--- src/rtl/pipe_hazard_ctrl.sv ---
// ---------------------------------------------------------------------------
// pipe_hazard_ctrl
//
// Hazard and sequencing controller for the 5-stage core pipeline. It drives
// the enable/clear controls of the IF/ID, ID/EX and EX/MEM pipeline registers
// and selects EX-stage operand forwarding. It also holds the pipeline while
// the multi-cycle mul/div unit (MDU) in EX is busy, aborting on timeout.
//
// Parameters:
//   MDU_TIMEOUT  max cycles spent in MDU_BUSY before a forced abort (>= 2)
//   CNT_W        width of the saturating stall/flush event counters
//
// Ports:
//   clk, rst                      clock, synchronous active-high reset
//   rs1_D, rs2_D                  source regs of the instruction in ID
//   rs1_E, rs2_E, rd_E            source/dest regs of the instruction in EX
//   memRead_E                     EX instruction is a load
//   pcSrc_E                       taken branch/jump resolved in EX
//   mduStart_E                    MDU op in EX issued this cycle
//   mduDone                       MDU result valid (one-cycle pulse)
//   rd_M, regWrite_M              MEM-stage destination and write enable
//   rd_W, regWrite_W              WB-stage destination and write enable
//   stall_F                       hold PC
//   en_D, clr_D                   IF/ID enable / clear
//   stall_E, clr_E                hold / bubble ID/EX
//   clr_M                         bubble EX/MEM
//   fwdA_E, fwdB_E                operand select: 00 regfile, 10 MEM, 01 WB
//   mduBusy                       FSM is in MDU_BUSY
//   mduErr                        sticky MDU timeout flag
//   stallCnt                      saturating count of cycles with stall_F=1
//   flushCnt                      saturating count of branch flush cycles
// ---------------------------------------------------------------------------
module pipe_hazard_ctrl #(
   parameter int MDU_TIMEOUT = 64,
   parameter int CNT_W       = 32
) (
   input  logic             clk,
   input  logic             rst,
   input  logic [4:0]       rs1_D,
   input  logic [4:0]       rs2_D,
   input  logic [4:0]       rs1_E,
   input  logic [4:0]       rs2_E,
   input  logic [4:0]       rd_E,
   input  logic             memRead_E,
   input  logic             pcSrc_E,
   input  logic             mduStart_E,
   input  logic             mduDone,
   input  logic [4:0]       rd_M,
   input  logic             regWrite_M,
   input  logic [4:0]       rd_W,
   input  logic             regWrite_W,
   output logic             stall_F,
   output logic             en_D,
   output logic             clr_D,
   output logic             stall_E,
   output logic             clr_E,
   output logic             clr_M,
   output logic [1:0]       fwdA_E,
   output logic [1:0]       fwdB_E,
   output logic             mduBusy,
   output logic             mduErr,
   output logic [CNT_W-1:0] stallCnt,
   output logic [CNT_W-1:0] flushCnt
);

   localparam int TMO_W = (MDU_TIMEOUT > 2) ? $clog2(MDU_TIMEOUT) : 1;

   typedef enum logic {
      IDLE     = 1'b0,
      MDU_BUSY = 1'b1
   } state_t;

   state_t           state;
   state_t           state_nxt;
   logic [TMO_W-1:0] tmo_cnt;
   logic             lw_stall;
   logic             tmo_hit;
   logic             busy_hold;

   // ---------------- Forwarding (independent of FSM state) ----------------
   always_comb begin
      fwdA_E = 2'b00;
      if (regWrite_M && rd_M != 5'd0 && rd_M == rs1_E)
         fwdA_E = 2'b10;
      else if (regWrite_W && rd_W != 5'd0 && rd_W == rs1_E)
         fwdA_E = 2'b01;
   end

   always_comb begin
      fwdB_E = 2'b00;
      if (regWrite_M && rd_M != 5'd0 && rd_M == rs2_E)
         fwdB_E = 2'b10;
      else if (regWrite_W && rd_W != 5'd0 && rd_W == rs2_E)
         fwdB_E = 2'b01;
   end

   // ---------------- Hazard detection ----------------
   assign lw_stall = memRead_E && rd_E != 5'd0 && (rd_E == rs1_D || rd_E == rs2_D);

   // The mduDone cycle and the timeout cycle are both evaluated as IDLE, so
   // the hold is only asserted while the MDU is genuinely still working.
   assign tmo_hit   = (state == MDU_BUSY) && !mduDone && (tmo_cnt == TMO_W'(MDU_TIMEOUT - 1));
   assign busy_hold = (state == MDU_BUSY) && !mduDone && !tmo_hit;

   // ---------------- Pipeline controls ----------------
   // NOTE: every output of a combinational block gets a default first, so no
   // path through the if/else chain can leave a value unassigned (a latch).
   always_comb begin
      stall_F = 1'b0;
      en_D    = 1'b1;
      clr_D   = 1'b0;
      stall_E = 1'b0;
      clr_E   = 1'b0;
      clr_M   = 1'b0;
      if (rst) begin
         clr_D = 1'b1;
         clr_E = 1'b1;
         clr_M = 1'b1;
      end else if (busy_hold) begin
         // Freeze everything up to EX; feed bubbles into MEM.
         stall_F = 1'b1;
         en_D    = 1'b0;
         stall_E = 1'b1;
         clr_M   = 1'b1;
      end else if (pcSrc_E) begin
         // Branch beats load-use: the ID instruction is on the wrong path.
         clr_D = 1'b1;
         clr_E = 1'b1;
      end else if (lw_stall) begin
         stall_F = 1'b1;
         en_D    = 1'b0;
         clr_E   = 1'b1;
      end
   end

   // ---------------- FSM next state ----------------
   always_comb begin
      state_nxt = state;
      case (state)
         IDLE: begin
            // Start with done in the same cycle is a 1-cycle op; a start
            // coinciding with a branch is squashed by the branch.
            if (mduStart_E && !pcSrc_E && !mduDone)
               state_nxt = MDU_BUSY;
         end
         MDU_BUSY: begin
            if (mduDone || tmo_hit)
               state_nxt = IDLE;
         end
         default: state_nxt = IDLE;
      endcase
   end

   assign mduBusy = (state == MDU_BUSY);

   // ---------------- State, timeout and event counters ----------------
   // NOTE: sequential state uses non-blocking assignments so every register
   // samples the pre-edge values regardless of statement order.
   always_ff @(posedge clk) begin
      if (rst) begin
         state    <= IDLE;
         tmo_cnt  <= '0;
         mduErr   <= 1'b0;
         stallCnt <= '0;
         flushCnt <= '0;
      end else begin
         state <= state_nxt;

         // Held at zero in IDLE, so it is already cleared on entry to MDU_BUSY.
         if (state == MDU_BUSY)
            tmo_cnt <= tmo_cnt + TMO_W'(1);
         else
            tmo_cnt <= '0;

         if (tmo_hit)
            mduErr <= 1'b1;

         if (stall_F && stallCnt != '1)
            stallCnt <= stallCnt + CNT_W'(1);

         // A branch only flushes when the pipeline is not held by the MDU.
         if (pcSrc_E && !busy_hold && flushCnt != '1)
            flushCnt <= flushCnt + CNT_W'(1);
      end
   end

endmodule

--- config.mk ---
export PLATFORM = asap7
export DESIGN_NAME = pipe_hazard_ctrl
export DESIGN_NICKNAME = d
export VERILOG_FILES = /design/src/rtl/pipe_hazard_ctrl.sv
export SDC_FILE = /design/constraint.sdc
export NUM_CORES = 1
export LEC_CHECK = 0
export BUFFER_PORTS_ARGS = -buffer_cell BUFx2_ASAP7_75t_R
export CAP_MARGIN = 20
export CORE_MARGIN = 1.2
export CORE_UTILIZATION = 40
export CORNER = BC
export DETAILED_ROUTE_END_ITERATION = 10
export GPL_TIMING_DRIVEN = 0
export PLACE_DENSITY_LB_ADDON = 0.2
export SETUP_SLACK_MARGIN = 10.0
export SKIP_LAST_GASP = 1
export SLEW_MARGIN = 20
export SYNTH_ARGS = -nofsm -noshare
export SYNTH_HDL_FRONTEND = slang
export SYNTH_SLANG_ARGS = --single-unit
--- constraint.sdc ---
# times in ps, capacitances in fF
create_clock -name clk -period 273 [get_ports clk]
set_input_delay 27.3 -clock clk [delete_from_list [all_inputs] [get_ports clk]]
set_output_delay 27.3 -clock clk [all_outputs]
set_load 0.5 [all_outputs]
**After elaboration in Yosys (flattened, before gate mapping)**

Cells that the tools add are included.

- Add/sub/neg operators: 3
- Equal/unequal tests: 9
- Mux-type cells: 24
- Bitwise gates (word level): 1
- Reduce and logical (&&, ||, !) cells: 26

Operators with widths:

| operator | number |
|---|---|
| $add A32 B1 Y32 const B | 2 |
| $ne A32 B32 Y1 const B | 2 |
| $eq A5 B5 Y1 | 6 |
| $mux W1 | 21 |
| $logic_and A1 B1 Y1 | 16 |
| $reduce_bool A5 Y1 | 3 |
| $add A6 B1 Y6 const B | 1 |
| $eq A6 B6 Y1 const B | 1 |
| $logic_not A1 Y1 | 4 |
| $mux W2 | 2 |
| $logic_or A1 B1 Y1 | 2 |
| $pmux W1 S2 | 1 |
| $reduce_or A2 Y1 | 1 |
| $not A1 Y1 | 1 |

- Register bits: 72
- Input bits: 43
- Output and inout bits: 76
- Word-level logic and storage cells: 68

**Depth between registers and ports, before layout**

Gate-level depths: netlist (run 1).

- Depth after elaboration: 8
- Gate-level depth with buffers: 9
- Gate-level depth less buffers: 7

**Least setup slack after synthesis (run 1)**

No wires, ideal clock.

- Path kind: reg-to-reg
- Start point: register stallCnt[19]
- End point: register stallCnt[10]
- Library setup time: 15.2 ps
- Arrival time: 233.7 ps
- Data required time: 257.8 ps
- Setup slack: 24.1 ps
- Cell stages (with the launch flop): 8
- Buffers on the path: 1
- Cell sequence: DFFHQNx1 OR5x1 OR4x1 OR4x2 OA21x2 BUFx6f NAND2x1 AND3x2

- Word-level cells in the longest chain between the ends: 2

RTL lines:

| what | RTL line | source |
|---|---|---|
| start: declaration | 62 | `output logic [CNT_W-1:0] stallCnt,` |
| start signal: assignment | 179 | `stallCnt <= stallCnt + CNT_W'(1);` |
| $ne A32 B32 Y1 | 178 | `if (stall_F && stallCnt != '1)` |
| $logic_and A1 B1 Y1 | 178 |  |

Every way passes these cells.
A chain may end at the register's enable or synchronous reset.

**Worst setup path after layout (run 1)**

- Start point: register stallCnt[7]
- End point: register stallCnt[5]

Same word-level chain as after synthesis.

==> results of run 1 <==
==> worst max-delay path, delay by kind of cell, from the launching register on <==
| family | cells | cell delay (ps) |
|---|---|---|
| flip-flops | 1 | 48 |
| AND/OR/NAND/NOR | 5 | 136 |
| AO/OA/AOI/OAI | 1 | 24 |
| buffers and inverters | 2 | 39 |
==> Yosys cell counts, types with 6 or more instances <==
cell type,n
AOI211x1,8
AO21x1,22
AND2x2,13
OR5x1,14
OA211x2,18
NOR3x1,6
XNOR2x2,29
NOR2x1,23
AOI21x1,11
AND5x1,7
BUFx2,12
INVx1,75
AND3x1,23
DFFHQNx1,72
OR2x2,12
OA21x2,15
XOR2x2,11
OR4x1,24
OAI21x1,20
AND4x1,6
NAND2x1,18
OR3x1,25
==> power by group through the flow <==
stage	registers (W)	clock network, W	logic, W
final	0.000399	0.000323	0.0000912
after CTS	0.000399	0.000328	0.0000917
after global placement	0.000415	0	0.0000897
after detailed placement	0.000415	0	0.0000903
after global routing	0.000399	0.000339	0.0000955
after floorplan	0.000414	0	0.0000601
==> routing by layer <==
layer | global-route usage, % | part of all wire [%] | vias up
M1 | - | - | 1993
M2 | 17.6 | 40 | 2603
M3 | 15.3 | 46 | 321
M4 | 3.90 | 10 | 64
M5 | 2.03 | 3.1 | 0
M6 | 0 | 0 | 0
M7 | 0 | 0 | -
==> final cells by class <==
class | count | area (um2)
Clock buffer | 12 | 1.62
Sequential cell | 72 | 21.0
Timing Repair Buffer | 129 | 9.54
Fill cell | 796 | 74.3
Multi-Input combinational cell | 326 | 36.4
Inverter | 76 | 3.34
Buffer | 19 | 1.63
Clock inverter | 4 | 0.394
Tap cell | 90 | 2.62
==> cells in the final DEF, fill, tap and decap left out, drive strengths merged, types with 16 or more instances in the layout <==
master / Yosys / final
OAI21: 20 / 20
XNOR2: 29 / 29
NAND2: 18 / 18
OR3: 27 / 27
BUF: 19 / 160
OR4: 28 / 28
NOR2: 23 / 23
OR2: 16 / 16
AND3: 27 / 27
INV: 76 / 80
DFFHQN: 72 / 72
AO21: 22 / 22
OA211: 18 / 18
==> registers in the layout, indices dropped and copies added, names as in the netlist <==
name,count
tmo_cnt,6
mduErr,1
flushCnt,32
stallCnt,32
mduBusy,1
==> metrics by stage <==
stage | instance area (um2) | std cells | util (%)
after detailed placement | 73.5 | 700 | 48.7
after global routing | 76.6 | 728 | 50.7
after global placement | 73.5 | 700 | 48.7
after floorplan | 62.3 | 493 | -
after CTS | 76.2 | 724 | 50.5
final | 76.6 | 728 | 50.7
==> final timing paths <==
path                    start            to
setup reg to reg  stallCnt[7]   stallCnt[5]
hold reg to reg        mduErr        mduErr
hold / removal            rst  stallCnt[31]
setup / recovery  stallCnt[7]   stallCnt[5]
==> kinds of logic (layout without fill, tap and decap cells) <==
| family | Yosys count | after routing | share of synthesized area, % |
|---|---|---|---|
| flip-flops | 72 | 72 | 33.7 |
| XOR/XNOR | 40 | 40 | 10.3 |
| AND/OR/NAND/NOR | 187 | 187 | 29.3 |
| AO/OA/AOI/OAI | 99 | 99 | 18.7 |
| buffers and inverters | 95 | 240 | 7.98 |
==> timing repair <==
item                       in CTS  in global routing
hold endpoints to repair        3                  1
gates resized for setup         3                  0
pin swaps                       4                  2
hold buffers                    2                  1
setup endpoints to repair       5                  5
setup buffers                   6                  3
==> impl_results.md, run 1 <==
* Layout area overhead at 22.9%
* Worst Setup End Kind: flop
* DIE HEIGHT at 14.9 um
* Reg2reg path depth at 8
* Top cells by area, synth: DFFHQNx1, XNOR2x2, INVx1, OR4x1, OAI21x1
* Post-route worst setup slack at 13.9 ps
* Share of cells above drive strength 1 at 44.5%
* Via/cell ratio at 6.84
* Max VDD drop at 3.19 mV
* Endpoints failing setup at 0
* Cell Area, Synth at 62.3 um2
* Final hold violations at 0
* Crit path launch type: flop
* Pin count of the biggest net entering global routing at 14
* Yosys cell types at 35
* Max_cap viols at 0
* Port Buffers at 117
* Power Total at 0.000813 W
* Pre-CTS setup slack at 3.73 ps
* 1st-pass router iterations at 4
* Global-route wire length before repair at 2.31 mm
* FF-to-FF setup slack at 14 ps
* DRC Markers at 0
* M2 Wirelength at 590 um
* Clock power share at 39.7%
* Final Skew at 3.40 ps
* All-Layer GR Usage at 7.96%
* TritonCTS Buffers at 9
* Tmin final at 259 ps
* Sequential share of power at 49.0%
* RSZ-0062 raised after global routing: yes
* WP data required at 315 ps
* P per Cell Area at 10600 nW/um2
* Max Transition Viols Final at 0
* Remaining global-route overflow at 0
* Post-synth top area share at 33.7%
* Setup TNS at 0 ps
* Final hold slack at 11.8 ps
* I/O Pins at 119
* Vias at 4981
* Clock Tree Root: BUFx4
* CTS tree: built
* Delay of the slowest critical-path stage at 48 ps
* Hold path depth at 4
* Main synth FF type: DFFHQNx1
* Vias in the first global route at 4687
* Largest area contributor in the netlist: DFFHQNx1
* CP Class: reg2reg
* DR WL M3 at 681 um
* Diode count at 0
* H-Tree Depth at 3
* Die W at 14.9 um
* Switching share of power at 24.6%
* Achievable Freq at 3860 MHz
* Status: finished, final reports clean
* Synth Warn # at 1
* Syn Nets at 536
* Initial Util at 41.3%
* Tcrit/Tclk final at 94.9%
* Die area at 221 um2
* Final #Nets at 676
* Worst-Skew Late Latency at 48 ps
* Detailed Route Iter0 Violations at 120
* Seq/Total Area, Yosys at 33.7%
* Pint at 0.000614 W
* Final WL at 1.47 mm
* Arrival time worst endpoint at 301 ps
* Clock Pin Slew Worst Setup and Hold Paths at 19 ps
* Static Leakage at 50.5 nW
* Rows at 45
* Crit-path cells: OR4x1, OR3x1, BUFx3, OR4x2, OA21x2, BUFx6f, NAND2x1, AND3x2
* Synth Register Bits at 72
* Clock sink count at 72
* Slew headroom at 83.3%
* Min-delay worst type: in2reg
* Drt wl/cell at 2.02 um
* RD Place Congestion at 0.555
* Crit Path Max Fanout at 10
* Synth Area per Inst at 0.126 um2
* Post-synthesis async set-or-reset flop share at 0%
* CTS max path bufs at 2
* Switching power summed over all nets at 0.000200 W
* Mapped Cells at 493
* Detail Placement HPWL at 1.15 mm
* CP max-delay cell: DFFHQNx1
* ANT nets after route at 0
* DR WL M4 at 153 um
* Logic pwr share at 11.2%
* Tightest Pin Transition at 53.4 ps
* Core box area at 151 um2
No activity file was read; power rests on OpenSTA's default activity.
==> run 2, diff against run 1 <==
ABC_AREA = 1   (was not set)
==> impl_results.md, run 2 <==
* Setup TNS at 0 ps (unchanged)
* Detail Placement HPWL at 1.44 mm (+26%)
* Rows at 51 (+13%)
* Port Buffers at 117 (unchanged)
* Most frequent cell after synthesis: INVx1
* Pin count of the biggest net entering global routing at 12 (-2)
* Layout area overhead at 19.6%
* CP Class: reg2out
* Final hold slack at 4.49 ps (-7.28 ps)
* Detailed Route Iter0 Violations at 86 (-28%)
* Final WL at 1.79 mm (+21%)
* Largest area contributor in the netlist: DFFHQNx1
* ANT nets after route at 0 (unchanged)
* Global-route wire length before repair at 2.81 mm (+22%)
* RD Place Congestion at 0.563 (+1.4%)
* Max_cap viols at 0 (unchanged)
* Endpoints failing setup at 0 (unchanged)
* I/O Pins at 119 (unchanged)
* Diode count at 0 (unchanged)
* Max Transition Viols Final at 0 (unchanged)
* Worst Setup End Kind: output pin
* H-Tree Depth at 3 (unchanged)
* Vias in the first global route at 5880 (+25%)
* Top cells by area, synth: DFFHQNx1, NAND2x1, NOR2x1, AOI21x1, XOR2x2
* Worst-Skew Late Latency at 48 ps (about the same)
* Syn Nets at 720 (+34%)
* Pint at 0.000571 W (-6.9%)
* Switching share of power at 26.7% (+2.1 points)
* Max VDD drop at 2.05 mV (-36%)
* Tightest Pin Transition at 69.0 ps (+15.7 ps)
* Reg area at 21.0 um2 (unchanged)
* Final hold violations at 0 (unchanged)
* Synth Warn # at 1 (unchanged)
* Clock power share at 34.4% (-5.3 points)
* Vias at 5897 (+18%)
* Most common cell after layout, fill and taps aside: BUFx2
* Clock sink count at 72 (unchanged)
* WP data required at 246 ps (-70 ps)
* Status: finished, final reports clean
* Switching power summed over all nets at 0.000207 W (+3.8%)
* Fillcell total at 1093 (+37%)
* Post-synthesis async set-or-reset flop share at 0% (unchanged)
* Synth Area per Inst at 0.118 um2 (-6.9%)
* Remaining global-route overflow at 0 (unchanged)
* Logic pwr share at 14.3% (+3.1 points)
* Share of cells above drive strength 1 at 35.4% (-9.1 points)
* Final Skew at 3.18 ps (-0.219 ps)
* Cell Area, Synth at 79.7 um2 (+28%)
* Via/cell ratio at 6.29 (-8.0%)
* Crit path launch type: flop
* Main synth FF type: DFFHQNx1
* Crit Path Max Fanout at 4 (-6)
* Synth cell count leaders: INVx1, NAND2x1, NOR2x1
* 1st-pass router iterations at 4 (unchanged)
* Post-route worst setup slack at 21.6 ps (+7.73 ps)
* Synth Register Bits at 72 (unchanged)
* Achievable Freq at 3980 MHz (+3.1%)
* Arrival time worst endpoint at 224 ps (-77 ps)
* Hold path depth at 3 (-1)
* P per Cell Area at 8170 nW/um2 (-23%)
* Slew headroom at 78.4% (-4.9 points)
* Clock Pin Slew Worst Setup and Hold Paths at 18 ps (about the same)
* CTS tree: built
* Die area at 273 um2 (+23%)
* Post-synth top area share at 26.3% (-7.3 points)
* Min-delay worst type: in2reg
* Static Leakage at 61.3 nW (+21%)
* Initial Util at 41.2% (-0.080 points)
* Most frequent cells in the layout: BUFx2, INVx1, NAND2x1, NOR2x1, DFFHQNx1
* Tmin final at 251 ps (-7.73 ps)
* DIE HEIGHT at 16.5 um (+11%)
* Seq/Total Area, Yosys at 26.3% (-7.3 points)
* Yosys cell types at 29 (-17%)
* Pre-CTS setup slack at 6.87 ps (+3.15 ps)
* Mapped Cells at 677 (+37%)
* RSZ-0062 raised after global routing: no
* Drt wl/cell at 1.91 um (-5.7%)
* Area of the multi-input gates at 52.4 um2 (+44%)
* Top flop regs: flushCnt: 32 flops, stallCnt: 32 flops, tmo_cnt: 6 flops
* All-Layer GR Usage at 8.11% (+0.15 points)
* Final #Nets at 873 (+29%)
* Reg2reg path depth at 10 (+2)
* Die W at 16.5 um (+11%)
* Core box area at 193 um2 (+28%)
* DRC Markers at 0 (unchanged)
* Sequential share of power at 51.3% (+2.3 points)
* TritonCTS Buffers at 9 (unchanged)
* Clock Tree Root: BUFx4
* CTS max path bufs at 2 (unchanged)
* Tcrit/Tclk final at 92.1% (-2.8 points)
-- run 2: cell types whose count changed in the layout (fill, tap and decap cells not counted), moves of 13 or more --
cell / change
NAND2x1: +84
NOR2x1: +62
AOI21x1: +36
INVx1: +30
OR3x1: -23
XOR2x2: +20
AND2x2: +18
OA211x2: -18
OR4x1: -18
NAND3x1: +17
AND3x1: +13
AO21x1: -13
-- run 2: area by class of cell --
class / count / area share, %
Buffer: 18 / 1.91
Clock buffer: 14 / 1.48
Clock inverter: 2 / 0.153
Inverter: 107 / 4.96
Multi-Input combinational cell: 480 / 55.0
Sequential cell: 72 / 22.1
Tap cell: 102 / 3.12
Timing Repair Buffer: 142 / 11.3
-- run 2: what timing repair did --
action / 4_1_cts / 5_1_grt
gates resized for setup: 4 / 7
gates cloned: 0 / 0
pin swaps: 1 / 4
setup buffers: 8 / 17
setup endpoints to repair: 2 / 33
hold buffers: 0 / 0
-- run 2: worst max-delay path, stage by stage (launching register included) --
cell	delay, ps
DFFHQNx1	46
NOR2x2	14
NAND2x2	12
NOR2x2	12
AOI21x1	14
OAI21x1	15
INVx1	15
OAI21x1	17
BUFx6f	17
BUFx2	13
-- run 2: metrics by stage --
stage	total power, W	cell area (um2)	std cells	util [%]
6_report	0.000779	95.3	937	49.3
4_1_cts	0.000780	93.6	920	48.4
2_1_floorplan	0.000490	79.7	677	-
3_5_place_dp	0.000523	91.2	896	47.2
5_1_grt	0.000797	95.3	937	49.3
3_3_place_gp	0.000522	91.2	896	47.2
-- run 2: power by group through the flow --
| stage | Sequential (W) | Combinational [W] | Clock [W] |
|---|---|---|---|
| 2_1_floorplan | 0.000414 | 0.0000758 | 0 |
| 3_3_place_gp | 0.000415 | 0.000107 | 0 |
| 3_5_place_dp | 0.000415 | 0.000108 | 0 |
| 4_1_cts | 0.000400 | 0.000110 | 0.000270 |
| 5_1_grt | 0.000399 | 0.000116 | 0.000282 |
| 6_report | 0.000400 | 0.000111 | 0.000268 |
-- run 2: final timing paths --
check                    start            to  slack, ps
setup / recovery    tmo_cnt[0]          en_D         22
hold / removal             rst   flushCnt[5]          4
setup reg to reg   stallCnt[4]  stallCnt[22]         24
hold reg to reg   stallCnt[31]  stallCnt[31]         37
-- run 2: per-layer routing --
layer / share of wire (%) / GRT usage, % / vias to the layer above / wire length [um]
M5: 3.3 / 2.40 / 0 / 59
M2: 39 / 17.4 / 3132 / 692
M7: 0 / 0 / - / 0
M6: 0 / 0 / 0 / 0
M4: 10 / 3.46 / 66 / 178
M1: - / - / 2435 / -
M3: 48 / 16.2 / 264 / 854
-- run 2: logic make-up after synthesis --
kind of cell / count (synthesis) / share of synthesized area (%)
XOR/XNOR: 52 / 10.5
flip-flops: 72 / 26.3
AND/OR/NAND/NOR: 328 / 40.9
buffers and inverters: 125 / 7.96
AO/OA/AOI/OAI: 100 / 14.3
==> run 3, diff against run 2 <==
clock period = 240 ps   (was 273 ps; I/O delays follow)
==> impl_results.md, run 3 (synthesis gave the netlist of run 2 again) <==
* Cell seen most often among critical-path stages: BUFx6f
* H-Tree Depth at 3 (unchanged)
* Detail Placement HPWL at 1.46 mm (+1.1%)
* FF-to-FF setup slack at 2 ps (-22 ps)
* Hold path depth at 3 (unchanged)
* Core box area at 193 um2 (unchanged)
* Top flop regs: flushCnt: 32 flops, stallCnt: 32 flops, tmo_cnt: 6 flops
* Layout area overhead at 22.9%
* Most common cell after layout, fill and taps aside: BUFx2
* Worst R2R Start: tmo_cnt[1]
* RD Place Congestion at 0.554 (-1.6%)
* Initial Util at 41.2% (unchanged)
* Switching power summed over all nets at 0.000227 W (+9.4%)
* Final hold slack at 1.44 ps (-3.05 ps)
* Worst-Skew Late Latency at 47 ps (about the same)
* Pin count of the biggest net entering global routing at 11 (-1)
* WP data required at 216 ps (-30 ps)
* Via/cell ratio at 6.28 (-0.22%)
* 1st-pass router iterations at 4 (unchanged)
* Min-delay worst type: in2reg
* Port Buffers at 117 (unchanged)
* Drt wl/cell at 1.95 um (+2.3%)
* Fillcell total at 1116 (+2.1%)
* ANT nets after route at 0 (unchanged)
* Crit-path cells: NOR2x1, NAND2x2, NOR2x2, AOI21x1, BUFx3, BUFx6f, OAI21x1, BUFx6f, BUFx6f
* Reg2reg path depth at 14 (+4)
* Slew headroom at 77.8% (-0.61 points)
* Die area at 273 um2 (unchanged)
* Detailed Route Iter0 Violations at 63 (-27%)
* Tmin final at 238 ps
* Crit Path Max Fanout at 3 (-1)
* Switching share of power at 25.4% (-1.3 points)
* DIE HEIGHT at 16.5 um (unchanged)
* Family with the most delay on the worst path: buffers and inverters
* Post-route worst setup slack at 1.76 ps (-19.9 ps)
* Final #Nets at 889 (+1.8%)
* P per Cell Area at 9130 nW/um2 (+12%)
* Status: finished, final reports clean
* Final WL at 1.85 mm (+3.8%)
* DRC Markers at 0 (unchanged)
* Static Leakage at 65.3 nW (+6.5%)
* Worst setup path end: en_D
* Crit path buf inv count at 4 (+1)
* Final hold violations at 0 (unchanged)
* RSZ-0062 raised after global routing: yes
* Remaining global-route overflow at 0 (unchanged)
* TritonCTS Buffers at 9 (unchanged)
* Crit path launch type: flop
* Clock sink count at 72 (unchanged)
* Pint at 0.000667 W (+17%)
* Sequential share of power at 50.9% (-0.4 points)
* Vias at 5972 (+1.3%)
* Diode count at 0 (unchanged)
* CP max-delay cell: DFFHQNx1
* CP Class: reg2out
* Logic pwr share at 15.5% (+1.2 points)
* Clock Pin Slew Worst Setup and Hold Paths at 17 ps (-2 ps)
* Clock power share at 33.6% (-0.8 points)
* M2 Wirelength at 720 um (+4.0%)
* DR WL M4 at 188 um (+5.6%)
* Pre-CTS setup slack at -21.8 ps (-28.7 ps)
* Worst Setup End Kind: output pin
* Global-route wire length before repair at 2.87 mm (+2.1%)
* Crit path from: tmo_cnt[3]
* Final Skew at 2.73 ps (-0.450 ps)
* Max VDD drop at 2.54 mV (+24%)
* Delay of the slowest critical-path stage at 44 ps (-2 ps)
* Tightest Pin Transition at 71.0 ps (+1.96 ps)
* WP depth at 9 (unchanged)
* Arrival time worst endpoint at 214 ps (-10 ps)
* Max Transition Viols Final at 0 (unchanged)
* R2r endpoint: flushCnt[5]
* Max_cap viols at 0 (unchanged)
* Most frequent cells in the layout: BUFx2, INVx1, NAND2x1, NOR2x1, DFFHQNx1
* DR WL M3 at 883 um (+3.4%)
* Die W at 16.5 um (unchanged)
* Tcrit/Tclk final at 99.3%
* Achievable Freq at 4200 MHz
* Rows at 51 (unchanged)
* Endpoints failing setup at 0 (unchanged)
* All-Layer GR Usage at 8.38% (+0.27 points)
* Clock Tree Root: BUFx4
* Vias in the first global route at 5934 (+0.92%)
* Share of cells above drive strength 1 at 38.0% (+2.6 points)
* I/O Pins at 119 (unchanged)
* CTS tree: built
* CTS max path bufs at 2 (unchanged)
## run 3: cell types whose count changed in the layout (fill, tap and decap cells not counted), sizes merged
cell,previous run,this run
BUF,174,190
INV,109,107
## run 3: power by group through the flow
stage	sequential, W	combinational, W	clock [W]
final	0.000455	0.000139	0.000300
after global routing	0.000455	0.000144	0.000316
after CTS	0.000455	0.000138	0.000305
after detailed placement	0.000472	0.000124	0
after global placement	0.000472	0.000122	0
after floorplan	0.000472	0.0000865	0
## run 3: per-stage QoR
stage / instances / power (W) / area [um2] / setup TNS [ps] / utilization [%]
floorplan: 677 / 0.000558 / 79.8 / 0 / -
CTS: 936 / 0.000898 / 96.4 / -0.298 / 49.8
global route: 951 / 0.000915 / 97.9 / -46.0 / 50.6
global placement: 896 / 0.000594 / 91.3 / -259 / 47.2
detailed placement: 896 / 0.000596 / 91.3 / -371 / 47.2
finish: 951 / 0.000894 / 97.9 / 0 / 50.6
## run 3: how the worst min path moves through the flow
stage | from | to | slack, ps
6_report | rst | flushCnt[2] | 1
5_1_grt | rst | flushCnt[2] | 0.5
4_1_cts | rst | flushCnt[5] | 0.5
3_5_place_dp | stallCnt[31] | stallCnt[31] | 37
3_3_place_gp | flushCnt[5] | flushCnt[5] | 36
2_1_floorplan | flushCnt[5] | flushCnt[5] | 35
## run 3: area by class of cell
| cell class | instances | area (um2) | share of cell area, % |
|---|---|---|---|
| Multi-Input combinational cell | 480 | 52.8 | 53.9 |
| Sequential cell | 72 | 21.1 | 21.5 |
| Timing Repair Buffer | 158 | 12.6 | 12.9 |
| Inverter | 107 | 4.80 | 4.90 |
| Tap cell | 102 | 2.97 | 3.04 |
| Buffer | 18 | 2.19 | 2.23 |
| Clock buffer | 14 | 1.49 | 1.52 |
## run 3: what timing repair did
action                                  4_1_cts  5_1_grt
setup buffers                                24       13
hold buffers                                  0        1
gates resized for setup                      37        5
hold endpoints to repair                      0        1
endpoints found under the setup margin       61       43
gates cloned                                  2        1
pin swaps                                     9        3
## run 3: tightest hold or removal path, cell delays in order
cell and delay, ps:
BUFx2 17, AO21x1 13, NOR2x1 6
## run 3: metal layers
metal  GRT usage (%)  part of all wire [%]
M2              17.7                    39
M3              17.0                    48
M6                 0                     0
M7                 0                     0
M5              2.47                   3.3
M4              3.62                    10
